$ cat config.mk
export PLATFORM = asap7
export DESIGN_NAME = vliw_multiport_regfile_flat
export DESIGN_NICKNAME = d
export VERILOG_FILES = /design/src/rtl/vliw_rf_pkg.sv /design/src/rtl/vliw_multiport_regfile_if.sv /design/src/rtl/rf_write_arbiter.sv /design/src/rtl/vliw_multiport_regfile.sv /design/src/flat_wrapper.sv
export SDC_FILE = /design/constraint.sdc
export NUM_CORES = 2
export LEC_CHECK = 0
export ABC_AREA = 1
export BUFFER_PORTS_ARGS = -buffer_cell BUFx3_ASAP7_75t_R
export CAP_MARGIN = 25
export CORE_MARGIN = 1
export CORE_UTILIZATION = 60
export CORNER = BC
export DETAILED_ROUTE_END_ITERATION = 7
export PLACE_DENSITY = 0.81
export SETUP_SLACK_MARGIN = 10.0
export SLEW_MARGIN = 30
export SYNTH_ARGS = -nofsm -noshare
export SYNTH_HDL_FRONTEND = slang
export SYNTH_HIERARCHICAL = 1
export SYNTH_MINIMUM_KEEP_SIZE = 0
export SYNTH_SLANG_ARGS = --single-unit
$ cat constraint.sdc
# times in ps, capacitances in fF
create_clock -name clk -period 425 [get_ports clk]
set_input_delay 42.5 -clock clk [delete_from_list [all_inputs] [get_ports clk]]
set_output_delay 42.5 -clock clk [all_outputs]
set_load 1 [all_outputs]
$ cat src/rtl/vliw_rf_pkg.sv
// vliw_rf_pkg: shared defaults, address-width derivation and packed-bus slice helpers
// for the multi-issue VLIW register file.
package vliw_rf_pkg;
    localparam int DEF_WIDTH  = 32;
    localparam int DEF_DEPTH  = 8;
    localparam int DEF_NUM_WR = 2;
    localparam int DEF_NUM_RD = 6;
    localparam int CNT_W      = 8;

    function automatic int aw_of(input int depth);
        return (depth > 1) ? $clog2(depth) : 1;
    endfunction

    // Base bit of lane idx inside a packed bus of w-bit lanes.
    function automatic int lo_bit(input int idx, input int w);
        return idx * w;
    endfunction
endpackage

$ cat src/rtl/vliw_multiport_regfile_if.sv
// vliw_rf_if: decode/writeback-facing bus of the register file; master drives
// writes, reads and reserves, slave is the register file itself.
interface vliw_rf_if #(
    parameter int WIDTH  = vliw_rf_pkg::DEF_WIDTH,
    parameter int DEPTH  = vliw_rf_pkg::DEF_DEPTH,
    parameter int NUM_WR = vliw_rf_pkg::DEF_NUM_WR,
    parameter int NUM_RD = vliw_rf_pkg::DEF_NUM_RD
);
    localparam int AW = vliw_rf_pkg::aw_of(DEPTH);
    logic [NUM_WR-1:0]       wr_en;
    logic [NUM_WR*AW-1:0]    wr_addr;
    logic [NUM_WR*WIDTH-1:0] wr_data;
    logic [NUM_RD*AW-1:0]    rd_addr;
    logic [NUM_RD*WIDTH-1:0] rd_data;
    logic [NUM_RD-1:0]       rd_busy;
    logic [NUM_WR-1:0]       rsv_en;
    logic [NUM_WR*AW-1:0]    rsv_addr;
    logic                    conflict_pulse;
    logic [7:0]              conflict_count;

    modport master (
        output wr_en, wr_addr, wr_data, rd_addr, rsv_en, rsv_addr,
        input  rd_data, rd_busy, conflict_pulse, conflict_count
    );
    modport slave (
        input  wr_en, wr_addr, wr_data, rd_addr, rsv_en, rsv_addr,
        output rd_data, rd_busy, conflict_pulse, conflict_count
    );
endinterface

$ cat src/rtl/rf_write_arbiter.sv
// rf_write_arbiter: per-register winning write slot (lowest index wins) and its data,
// plus a flag when any nonzero register is targeted by more than one slot.
module rf_write_arbiter
    import vliw_rf_pkg::*;
#(
    parameter int WIDTH  = DEF_WIDTH,
    parameter int DEPTH  = DEF_DEPTH,
    parameter int NUM_WR = DEF_NUM_WR,
    localparam int AW    = aw_of(DEPTH)
) (
    input  logic [NUM_WR-1:0]                  wr_en,
    input  logic [NUM_WR*AW-1:0]               wr_addr,
    input  logic [NUM_WR*WIDTH-1:0]            wr_data,
    output logic [DEPTH-1:0][NUM_WR-1:0]       win_oh,
    output logic [DEPTH-1:0][WIDTH-1:0]        wr_val,
    output logic                               collision
);
    // Register 0 never gets a winner, so writes to it vanish and never collide.
    always_comb begin
        win_oh    = '0;
        wr_val    = '0;
        collision = 1'b0;
        for (int r = 1; r < DEPTH; r++) begin
            for (int s = 0; s < NUM_WR; s++) begin
                if (wr_en[s] && wr_addr[lo_bit(s, AW) +: AW] == AW'(r)) begin
                    if (|win_oh[r]) begin
                        collision = 1'b1;
                    end else begin
                        win_oh[r][s] = 1'b1;
                        wr_val[r]    = wr_data[lo_bit(s, WIDTH) +: WIDTH];
                    end
                end
            end
        end
    end
endmodule

$ cat src/rtl/vliw_multiport_regfile.sv
// vliw_multiport_regfile: NUM_WR-write / NUM_RD-read register file with optional
// write-to-read bypass, per-register busy scoreboard and saturating collision counter.
module vliw_multiport_regfile
    import vliw_rf_pkg::*;
#(
    parameter int WIDTH  = DEF_WIDTH,
    parameter int DEPTH  = DEF_DEPTH,
    parameter int NUM_WR = DEF_NUM_WR,
    parameter int NUM_RD = DEF_NUM_RD,
    parameter int BYPASS = 1
) (
    input logic      clk,
    input logic      reset,
    vliw_rf_if.slave bus
);
    localparam int AW = aw_of(DEPTH);

    logic [DEPTH-1:0][NUM_WR-1:0] win_oh;
    logic [DEPTH-1:0][WIDTH-1:0]  wr_val;
    logic                         collision;
    logic [DEPTH-1:0]             hit;
    logic [WIDTH-1:0]             reg_view [DEPTH];
    logic [DEPTH-1:0]             busy_view;
    logic                         conflict_pulse_q, conflict_pulse_d;
    logic [CNT_W-1:0]             conflict_count_q, conflict_count_d;

    rf_write_arbiter #(
        .WIDTH (WIDTH),
        .DEPTH (DEPTH),
        .NUM_WR(NUM_WR)
    ) u_arb (
        .wr_en    (bus.wr_en),
        .wr_addr  (bus.wr_addr),
        .wr_data  (bus.wr_data),
        .win_oh   (win_oh),
        .wr_val   (wr_val),
        .collision(collision)
    );

    for (genvar r = 0; r < DEPTH; r++) begin : g_reg
        assign hit[r] = |win_oh[r];
        if (r == 0) begin : g_zero
            assign reg_view[r]  = '0;
            assign busy_view[r] = 1'b0;
        end else begin : g_live
            logic [WIDTH-1:0] val_q, val_d;
            logic             busy_q, busy_d, rsv;
            // A reserve in the same cycle as a write names a new producer, so it beats the clear.
            always_comb begin
                rsv = 1'b0;
                for (int s = 0; s < NUM_WR; s++)
                    rsv = rsv | (bus.rsv_en[s] && bus.rsv_addr[lo_bit(s, AW) +: AW] == AW'(r));
                val_d  = hit[r] ? wr_val[r] : val_q;
                busy_d = rsv ? 1'b1 : hit[r] ? 1'b0 : busy_q;
            end
            always_ff @(posedge clk or negedge reset) begin
                if (!reset) begin
                    val_q  <= '0;
                    busy_q <= 1'b0;
                end else begin
                    val_q  <= val_d;
                    busy_q <= busy_d;
                end
            end
            assign reg_view[r]  = val_q;
            assign busy_view[r] = busy_q;
        end
    end

    for (genvar j = 0; j < NUM_RD; j++) begin : g_rd
        logic [AW-1:0] a;
        assign a = bus.rd_addr[lo_bit(j, AW) +: AW];
        assign bus.rd_data[lo_bit(j, WIDTH) +: WIDTH] = (BYPASS != 0 && hit[a]) ? wr_val[a] : reg_view[a];
        assign bus.rd_busy[j] = busy_view[a];
    end

    always_comb begin
        conflict_pulse_d = collision;
        conflict_count_d = (collision && conflict_count_q != '1) ? conflict_count_q + 1'b1 : conflict_count_q;
    end

    always_ff @(posedge clk or negedge reset) begin
        if (!reset) begin
            conflict_pulse_q <= 1'b0;
            conflict_count_q <= '0;
        end else begin
            conflict_pulse_q <= conflict_pulse_d;
            conflict_count_q <= conflict_count_d;
        end
    end

    assign bus.conflict_pulse = conflict_pulse_q;
    assign bus.conflict_count = conflict_count_q;
endmodule

$ cat src/flat_wrapper.sv
// flat-port wrapper written by rule: the top's interface ports become plain ports
module vliw_multiport_regfile_flat import vliw_rf_pkg::*;
#(
    parameter int WIDTH  = DEF_WIDTH,
    parameter int DEPTH  = DEF_DEPTH,
    parameter int NUM_WR = DEF_NUM_WR,
    parameter int NUM_RD = DEF_NUM_RD,
    parameter int BYPASS = 1
)
  (clk, reset, bus_wr_en, bus_wr_addr, bus_wr_data, bus_rd_addr, bus_rsv_en, bus_rsv_addr, bus_rd_data, bus_rd_busy, bus_conflict_pulse, bus_conflict_count);
  vliw_rf_if #(.WIDTH(WIDTH), .DEPTH(DEPTH), .NUM_WR(NUM_WR), .NUM_RD(NUM_RD)) bus_i ();
  input logic clk;
  input logic reset;
  input wire logic [$bits(bus_i.wr_en)-1:0] bus_wr_en;
  input wire logic [$bits(bus_i.wr_addr)-1:0] bus_wr_addr;
  input wire logic [$bits(bus_i.wr_data)-1:0] bus_wr_data;
  input wire logic [$bits(bus_i.rd_addr)-1:0] bus_rd_addr;
  input wire logic [$bits(bus_i.rsv_en)-1:0] bus_rsv_en;
  input wire logic [$bits(bus_i.rsv_addr)-1:0] bus_rsv_addr;
  output wire logic [$bits(bus_i.rd_data)-1:0] bus_rd_data;
  output wire logic [$bits(bus_i.rd_busy)-1:0] bus_rd_busy;
  output wire logic [$bits(bus_i.conflict_pulse)-1:0] bus_conflict_pulse;
  output wire logic [$bits(bus_i.conflict_count)-1:0] bus_conflict_count;
  assign bus_i.wr_en = bus_wr_en;
  assign bus_i.wr_addr = bus_wr_addr;
  assign bus_i.wr_data = bus_wr_data;
  assign bus_i.rd_addr = bus_rd_addr;
  assign bus_i.rsv_en = bus_rsv_en;
  assign bus_i.rsv_addr = bus_rsv_addr;
  assign bus_rd_data = bus_i.rd_data;
  assign bus_rd_busy = bus_i.rd_busy;
  assign bus_conflict_pulse = bus_i.conflict_pulse;
  assign bus_conflict_count = bus_i.conflict_count;
  vliw_multiport_regfile #(.WIDTH(WIDTH), .DEPTH(DEPTH), .NUM_WR(NUM_WR), .NUM_RD(NUM_RD), .BYPASS(BYPASS)) u_core (.clk(clk), .reset(reset), .bus(bus_i));
endmodule
Word level (Yosys, flattened, before mapping)
Cells that the tools add are included.
{ "totals": {"regBits": 240, "elab_cells": 244} }
{ "classes": {"addsub": 1, "n_lt_le_gt_ge": 12, "n_eq_ne": 29, "n_mux": 130, "n_bitwise": 13, "n_reduce_logical": 43} }
{ "ops": {"columns": ["op", "count"], "rows": [
  ["32-bit 2-to-1 mux", 45],
  ["32-bit binary-select mux with 3-bit select", 12],
  ["1-bit 2-to-1 mux", 61],
  ["3-bit == test (second input constant)", 16],
  ["1-bit binary-select mux with 3-bit select", 12],
  ["1-bit logical AND", 29],
  ["3-bit by 2-bit == test with 1-bit output (second input constant)", 8],
  ["4-bit greater-or-equal comparator (second input constant)", 6],
  ["3-bit by 4-bit < comparator with 1-bit output (second input constant)", 6],
  ["3-bit NOT with 4-bit output", 6],
  ["2-bit nonzero test", 7],
  ["2-bit OR reduction", 7],
  ["3-bit by 1-bit == test with 1-bit output (second input constant)", 4],
  ["8-bit by 1-bit adder with 8-bit output (second input constant)", 1],
  ["8-bit != test (second input constant)", 1],
  ["1-bit bitwise OR", 7]
]} }

Longest topological paths before layout
{ "depth": {"depth_word": 18, "ltp_mapped": 16, "ltp_nobuf": 13} }

By module
The synthesis kept the hierarchy.
{ "modules_own_cells": {"columns": ["module", "instances", "cells_per_inst", "area_each_um2", "seq_area_each_um2"], "rows": [
  ["vliw_multiport_regfile", 1, 8048, 835.755, 90.979],
  ["rf_write_arbiter", 1, 464, 51.876, 0.000]
]} }

Least setup slack after synthesis
OpenSTA, ideal clock, no wires.
{ "synth_timing": {"path_type": "input to output", "start": "in bus_wr_en[0]", "end": "out bus_rd_data[33]", "arrival_time_ps": 265.3, "required_ps": 382.5, "path_slack_ps": 117.2, "cell_stages": 14, "n_path_buf": 3, "path_cell_list": "NAND2x2 -> NOR2x2 -> INVx5 -> NAND2x2 -> BUFx12f -> INVx2 -> NOR2x2 -> INVx2 -> BUFx4f -> AOI22x1 -> AOI21x1 -> BUFx3 -> OAI21x1 -> NAND2x1"} }
{ "synth_rtl": {"columns": ["item", "line", "rtl"], "rows": [
  ["start, declared", "flat_wrapper.sv:14", "input wire logic [$bits(bus_i.wr_en)-1:0] bus_wr_en;"],
  ["end, declared", "flat_wrapper.sv:20", "output wire logic [$bits(bus_i.rd_data)-1:0] bus_rd_data;"]
]} }

==> flow_metrics.py <==
metrics = {
    "clock_tree": {
        "clk_pin_slew_ps": 21,
        "cts-root-buf": "BUFx8",
        "cts-resized-gates": 0,
        "cts_inserted_buffers": 17,
        "clk_path_buf_depth": 3,
        "h-tree-depth": 1,
        "insertion_delay_ps": 74,
        "cts_setup_buffers": 0,
        "clock_sinks": 240,
        "cts_tree": "done",
    },
    "detailed_routing": {
        "wl_m3_mm": 13.9,
        "vias": 80300,
        "drtPass1Iterations": 4,
        "route.m4.wl_mm": 8.01,
        "drt_wl_total_mm": 32.3,
        "wl_m2_mm": 7.54,
        "drtAntennaViolNets": 0,
        "drtIter0Drc": 1708,
        "drc_errors": 0,
        "via_per_inst": 9.20,
        "routedWlPerCell_um": 3.70,
    },
    "finish": {
        "finalInstanceArea_um2": 892,
        "drive_gt1_share_pct": 15.4,
        "n_antenna_cell": 0,
        "area_growth_syn_to_layout_pct": 0.470,
        "layout.nets": 8461,
        "n_fill_cell": 7526,
        "fin_util_pct": 60.6,
    },
    "worst_hold_path": {
        "hold_path_class": "primary input to flip-flop",
    },
    "critical_path": {
        "crit_family": "buffers and inverters",
        "crit_slowest_cell": "AOI21x1",
        "crit_arrival_ps": 365,
        "critPathMaxStageDelay_ps": 54,
        "startpoint_type": "primary input",
        "cp_max_fo": 18,
        "crit_type": "primary input to output port",
        "required_ps": 383,
        "crit_chain": "BUFx3, INVx3, NAND2x1, NOR2x2, INVx5, NAND2x2, INVx2, NOR2x2, INVx2, AOI22x1, AOI21x1, BUFx6f, OAI21x1, NAND2x1, BUFx3",
        "end_kind": "output port",
        "crit_buf_inv": 7,
    },
    "floorplanning": {
        "rows": 142,
        "fp.coreArea_um2": 1470,
        "start_util_pct": 60.3,
        "ioPinCount": 307,
        "die_height_um": 40.5,
        "die-width_um": 40.5,
        "dieArea_um2": 1640,
    },
    "sta": {
        "fmax_ghz": 2.45,
        "fin_setup_tns_ps": 0,
        "rsz0062_at_grt": "no",
        "setup_viol": 0,
        "maxSlewViolCount": 0,
        "finalClockSkew_ps": 0.917,
        "worst_slew_pin_slew_ps": 260,
        "slew_headroom_pct": 18.7,
        "finalHoldViolCount": 0,
        "fin_crit_sh_pct": 95.9,
        "period_needed_ps": 408,
    },
    "pwr": {
        "vdd_ir_drop_max_mv": 3.22,
        "leakage_nw": 553,
        "p_per_area_nw_per_um2": 4900,
    },
    "global_route": {
        "grt_max_degree": 84,
        "grt_first_pass_wirelength_mm": 44.9,
        "grt-ovfl-total": 0,
        "grt_pass1_vias": 69141,
        "track_usage_pct": 23.0,
    },
    "synth": {
        "ys_ff_latch": 240,
        "yosysSeqAreaShare_pct": 10.2,
        "syn_area_per_cell_um2": 0.104,
        "synthesis.area_um2": 888,
        "ys_types": 34,
        "ys_warn_count": 34,
        "synth_cells": 8512,
    },
    "placed_design": {
        "hpwlAfterDp_mm": 22.2,
        "io_buffers": 306,
        "dpl_cell_area_um2": 883,
        "place.gp.congestion": 0.672,
    },
    "job": {
        "drv_cap": 0,
    },
    "status": {
        "outcome": "finished, final reports clean",
    },
}
[per-layer routing]
| metal | up-vias | GRT usage, % | share of wire (%) |
|---|---|---|---|
| M4 | 1781 | 15.8 | 25 |
| M1 | 26930 | - | - |
| M3 | 10291 | 41.9 | 43 |
| M7 | - | 0.299 | 0.15 |
| M6 | 10 | 0.864 | 0.77 |
| M5 | 151 | 10.6 | 7.7 |
| M2 | 41137 | 45.2 | 23 |
[cell families after synthesis]
group	count (synthesis)	share of synthesized area, %
simple gates	3877	38.5
compound gates	3053	39.9
buf+inv	1335	11.2
flops	240	10.2
xor+xnor	5	0.0903
other cells	2	0.00986
[registers in the layout, indices dropped and copies added, names as in the netlist]
register and cells:
u_core/bus.conflict_count 8, u_core/bus.conflict_pulse 1, u_core/g.g_live.val_q 224, u_core/g.g_live.busy_q 7
[layout make-up]
class                           instances  area (µm²)  share of cell area, %
Multi-Input combinational cell       6935         697                   78.1
Timing Repair Buffer                  608        61.5                   6.89
Inverter                              285        13.8                   1.54
Clock inverter                         10       0.919                  0.103
Sequential cell                       240        91.0                   10.2
Tap cell                              356        10.4                   1.16
Tie cell                              274        12.0                   1.34
Clock buffer                           19        5.42                  0.608
[cells in the mapped netlist (all sizes together)]
| library cell | instances | area, µm² |
|---|---|---|
| AND2 | 519 | 45.4 |
| OAI22 | 192 | 28.0 |
| AOI221 | 3 | 0.612 |
| AND3 | 4 | 0.350 |
| OA21 | 12 | 1.22 |
| OR4 | 13 | 1.33 |
| AOI21 | 608 | 70.9 |
| OAI21 | 1934 | 226 |
| DFFASRHQN | 240 | 91.0 |
| AO221 | 1 | 0.146 |
| BUF | 1050 | 86.4 |
| TIEHI | 1 | 0.0437 |
| TIELO | 1 | 0.0437 |
| AND4 | 2 | 0.204 |
| AOI22 | 12 | 1.75 |
| AO21 | 291 | 25.9 |
| NAND2 | 1789 | 158 |
| NOR2 | 1549 | 137 |
| INV | 285 | 13.3 |
| XOR2 | 5 | 0.802 |
| OR2 | 1 | 0.0875 |
[worst paths after layout]
path | startpoint | endpoint | slack (ps) | cells past startpoint
max reg2reg | u_core/bus.conflict_count[1] | u_core/bus.conflict_count[5] | 255 | 5
min reg2reg | u_core/bus.conflict_count[7] | u_core/bus.conflict_count[6] | 42 | 1
min in group asynchronous | reset | u_core/g_reg[4].g_live.val_q[0] | 16 | 4
min | bus_wr_data[35] | u_core/g_reg[5].g_live.val_q[3] | 5 | 3
max | bus_wr_addr[0] | bus_rd_data[37] | 17 | 15
max in group asynchronous | reset | u_core/g_reg[3].g_live.val_q[9] | 332 | 4
[layout by cell type, fill, tap and decap left out, types with 2 or more instances in the layout]
cell type	n
AOI221x1	3
AO21x1	262
XOR2x2	5
INVx5	11
AOI22x1	12
OAI21x1	1934
INVx4	9
DFFASRHQNx1	240
INVx1	246
TIEHIx1	240
INVx3	17
NAND2x2	18
AO21x2	29
TIELOx1	34
BUFx16f	16
BUFx8	16
BUFx6f	98
BUFx3	466
BUFx24	4
AND2x2	519
OR4x1	13
AND4x1	2
NOR2x2	26
INVx2	11
OAI22x1	192
OA21x2	12
BUFx2	25
NAND2x1	1771
AOI21x1	608
AND3x1	4
NOR2x1	1523
[worst min-delay path, cell delays in order]
cell and delay (ps):
BUFx3 10, AO21x2 24, AO21x1 20
[metrics by stage]
step | total power [mW] | std cells | setup slack, ps | hold slack (ps)
final | 4.37 | 8727 | 17.3 | 5.08
after global placement | 3.47 | 8671 | 32.1 | 41.8
after floorplan | 2.98 | 8784 | 117 | 25.6
after CTS | 4.25 | 8725 | 30.1 | 0.0844
after global routing | 4.42 | 8727 | 20.1 | 3.86
after detailed placement | 3.50 | 8671 | 30.0 | 42.1
[power breakdown]
group	switching [mW]	leakage (nW)	internal, mW
clock	0.396	6.10	0.377
sequential	0.103	24.7	0.631
combinational	1.89	522	0.975
total	2.39	553	1.98
[repair_timing]
item | CTS | global route
endpoints found under the hold margin | 52 | 0
hold buffers | 25 | 0
setup endpoints to repair | 0 | 0
Power figures use the tool's default switching activity.
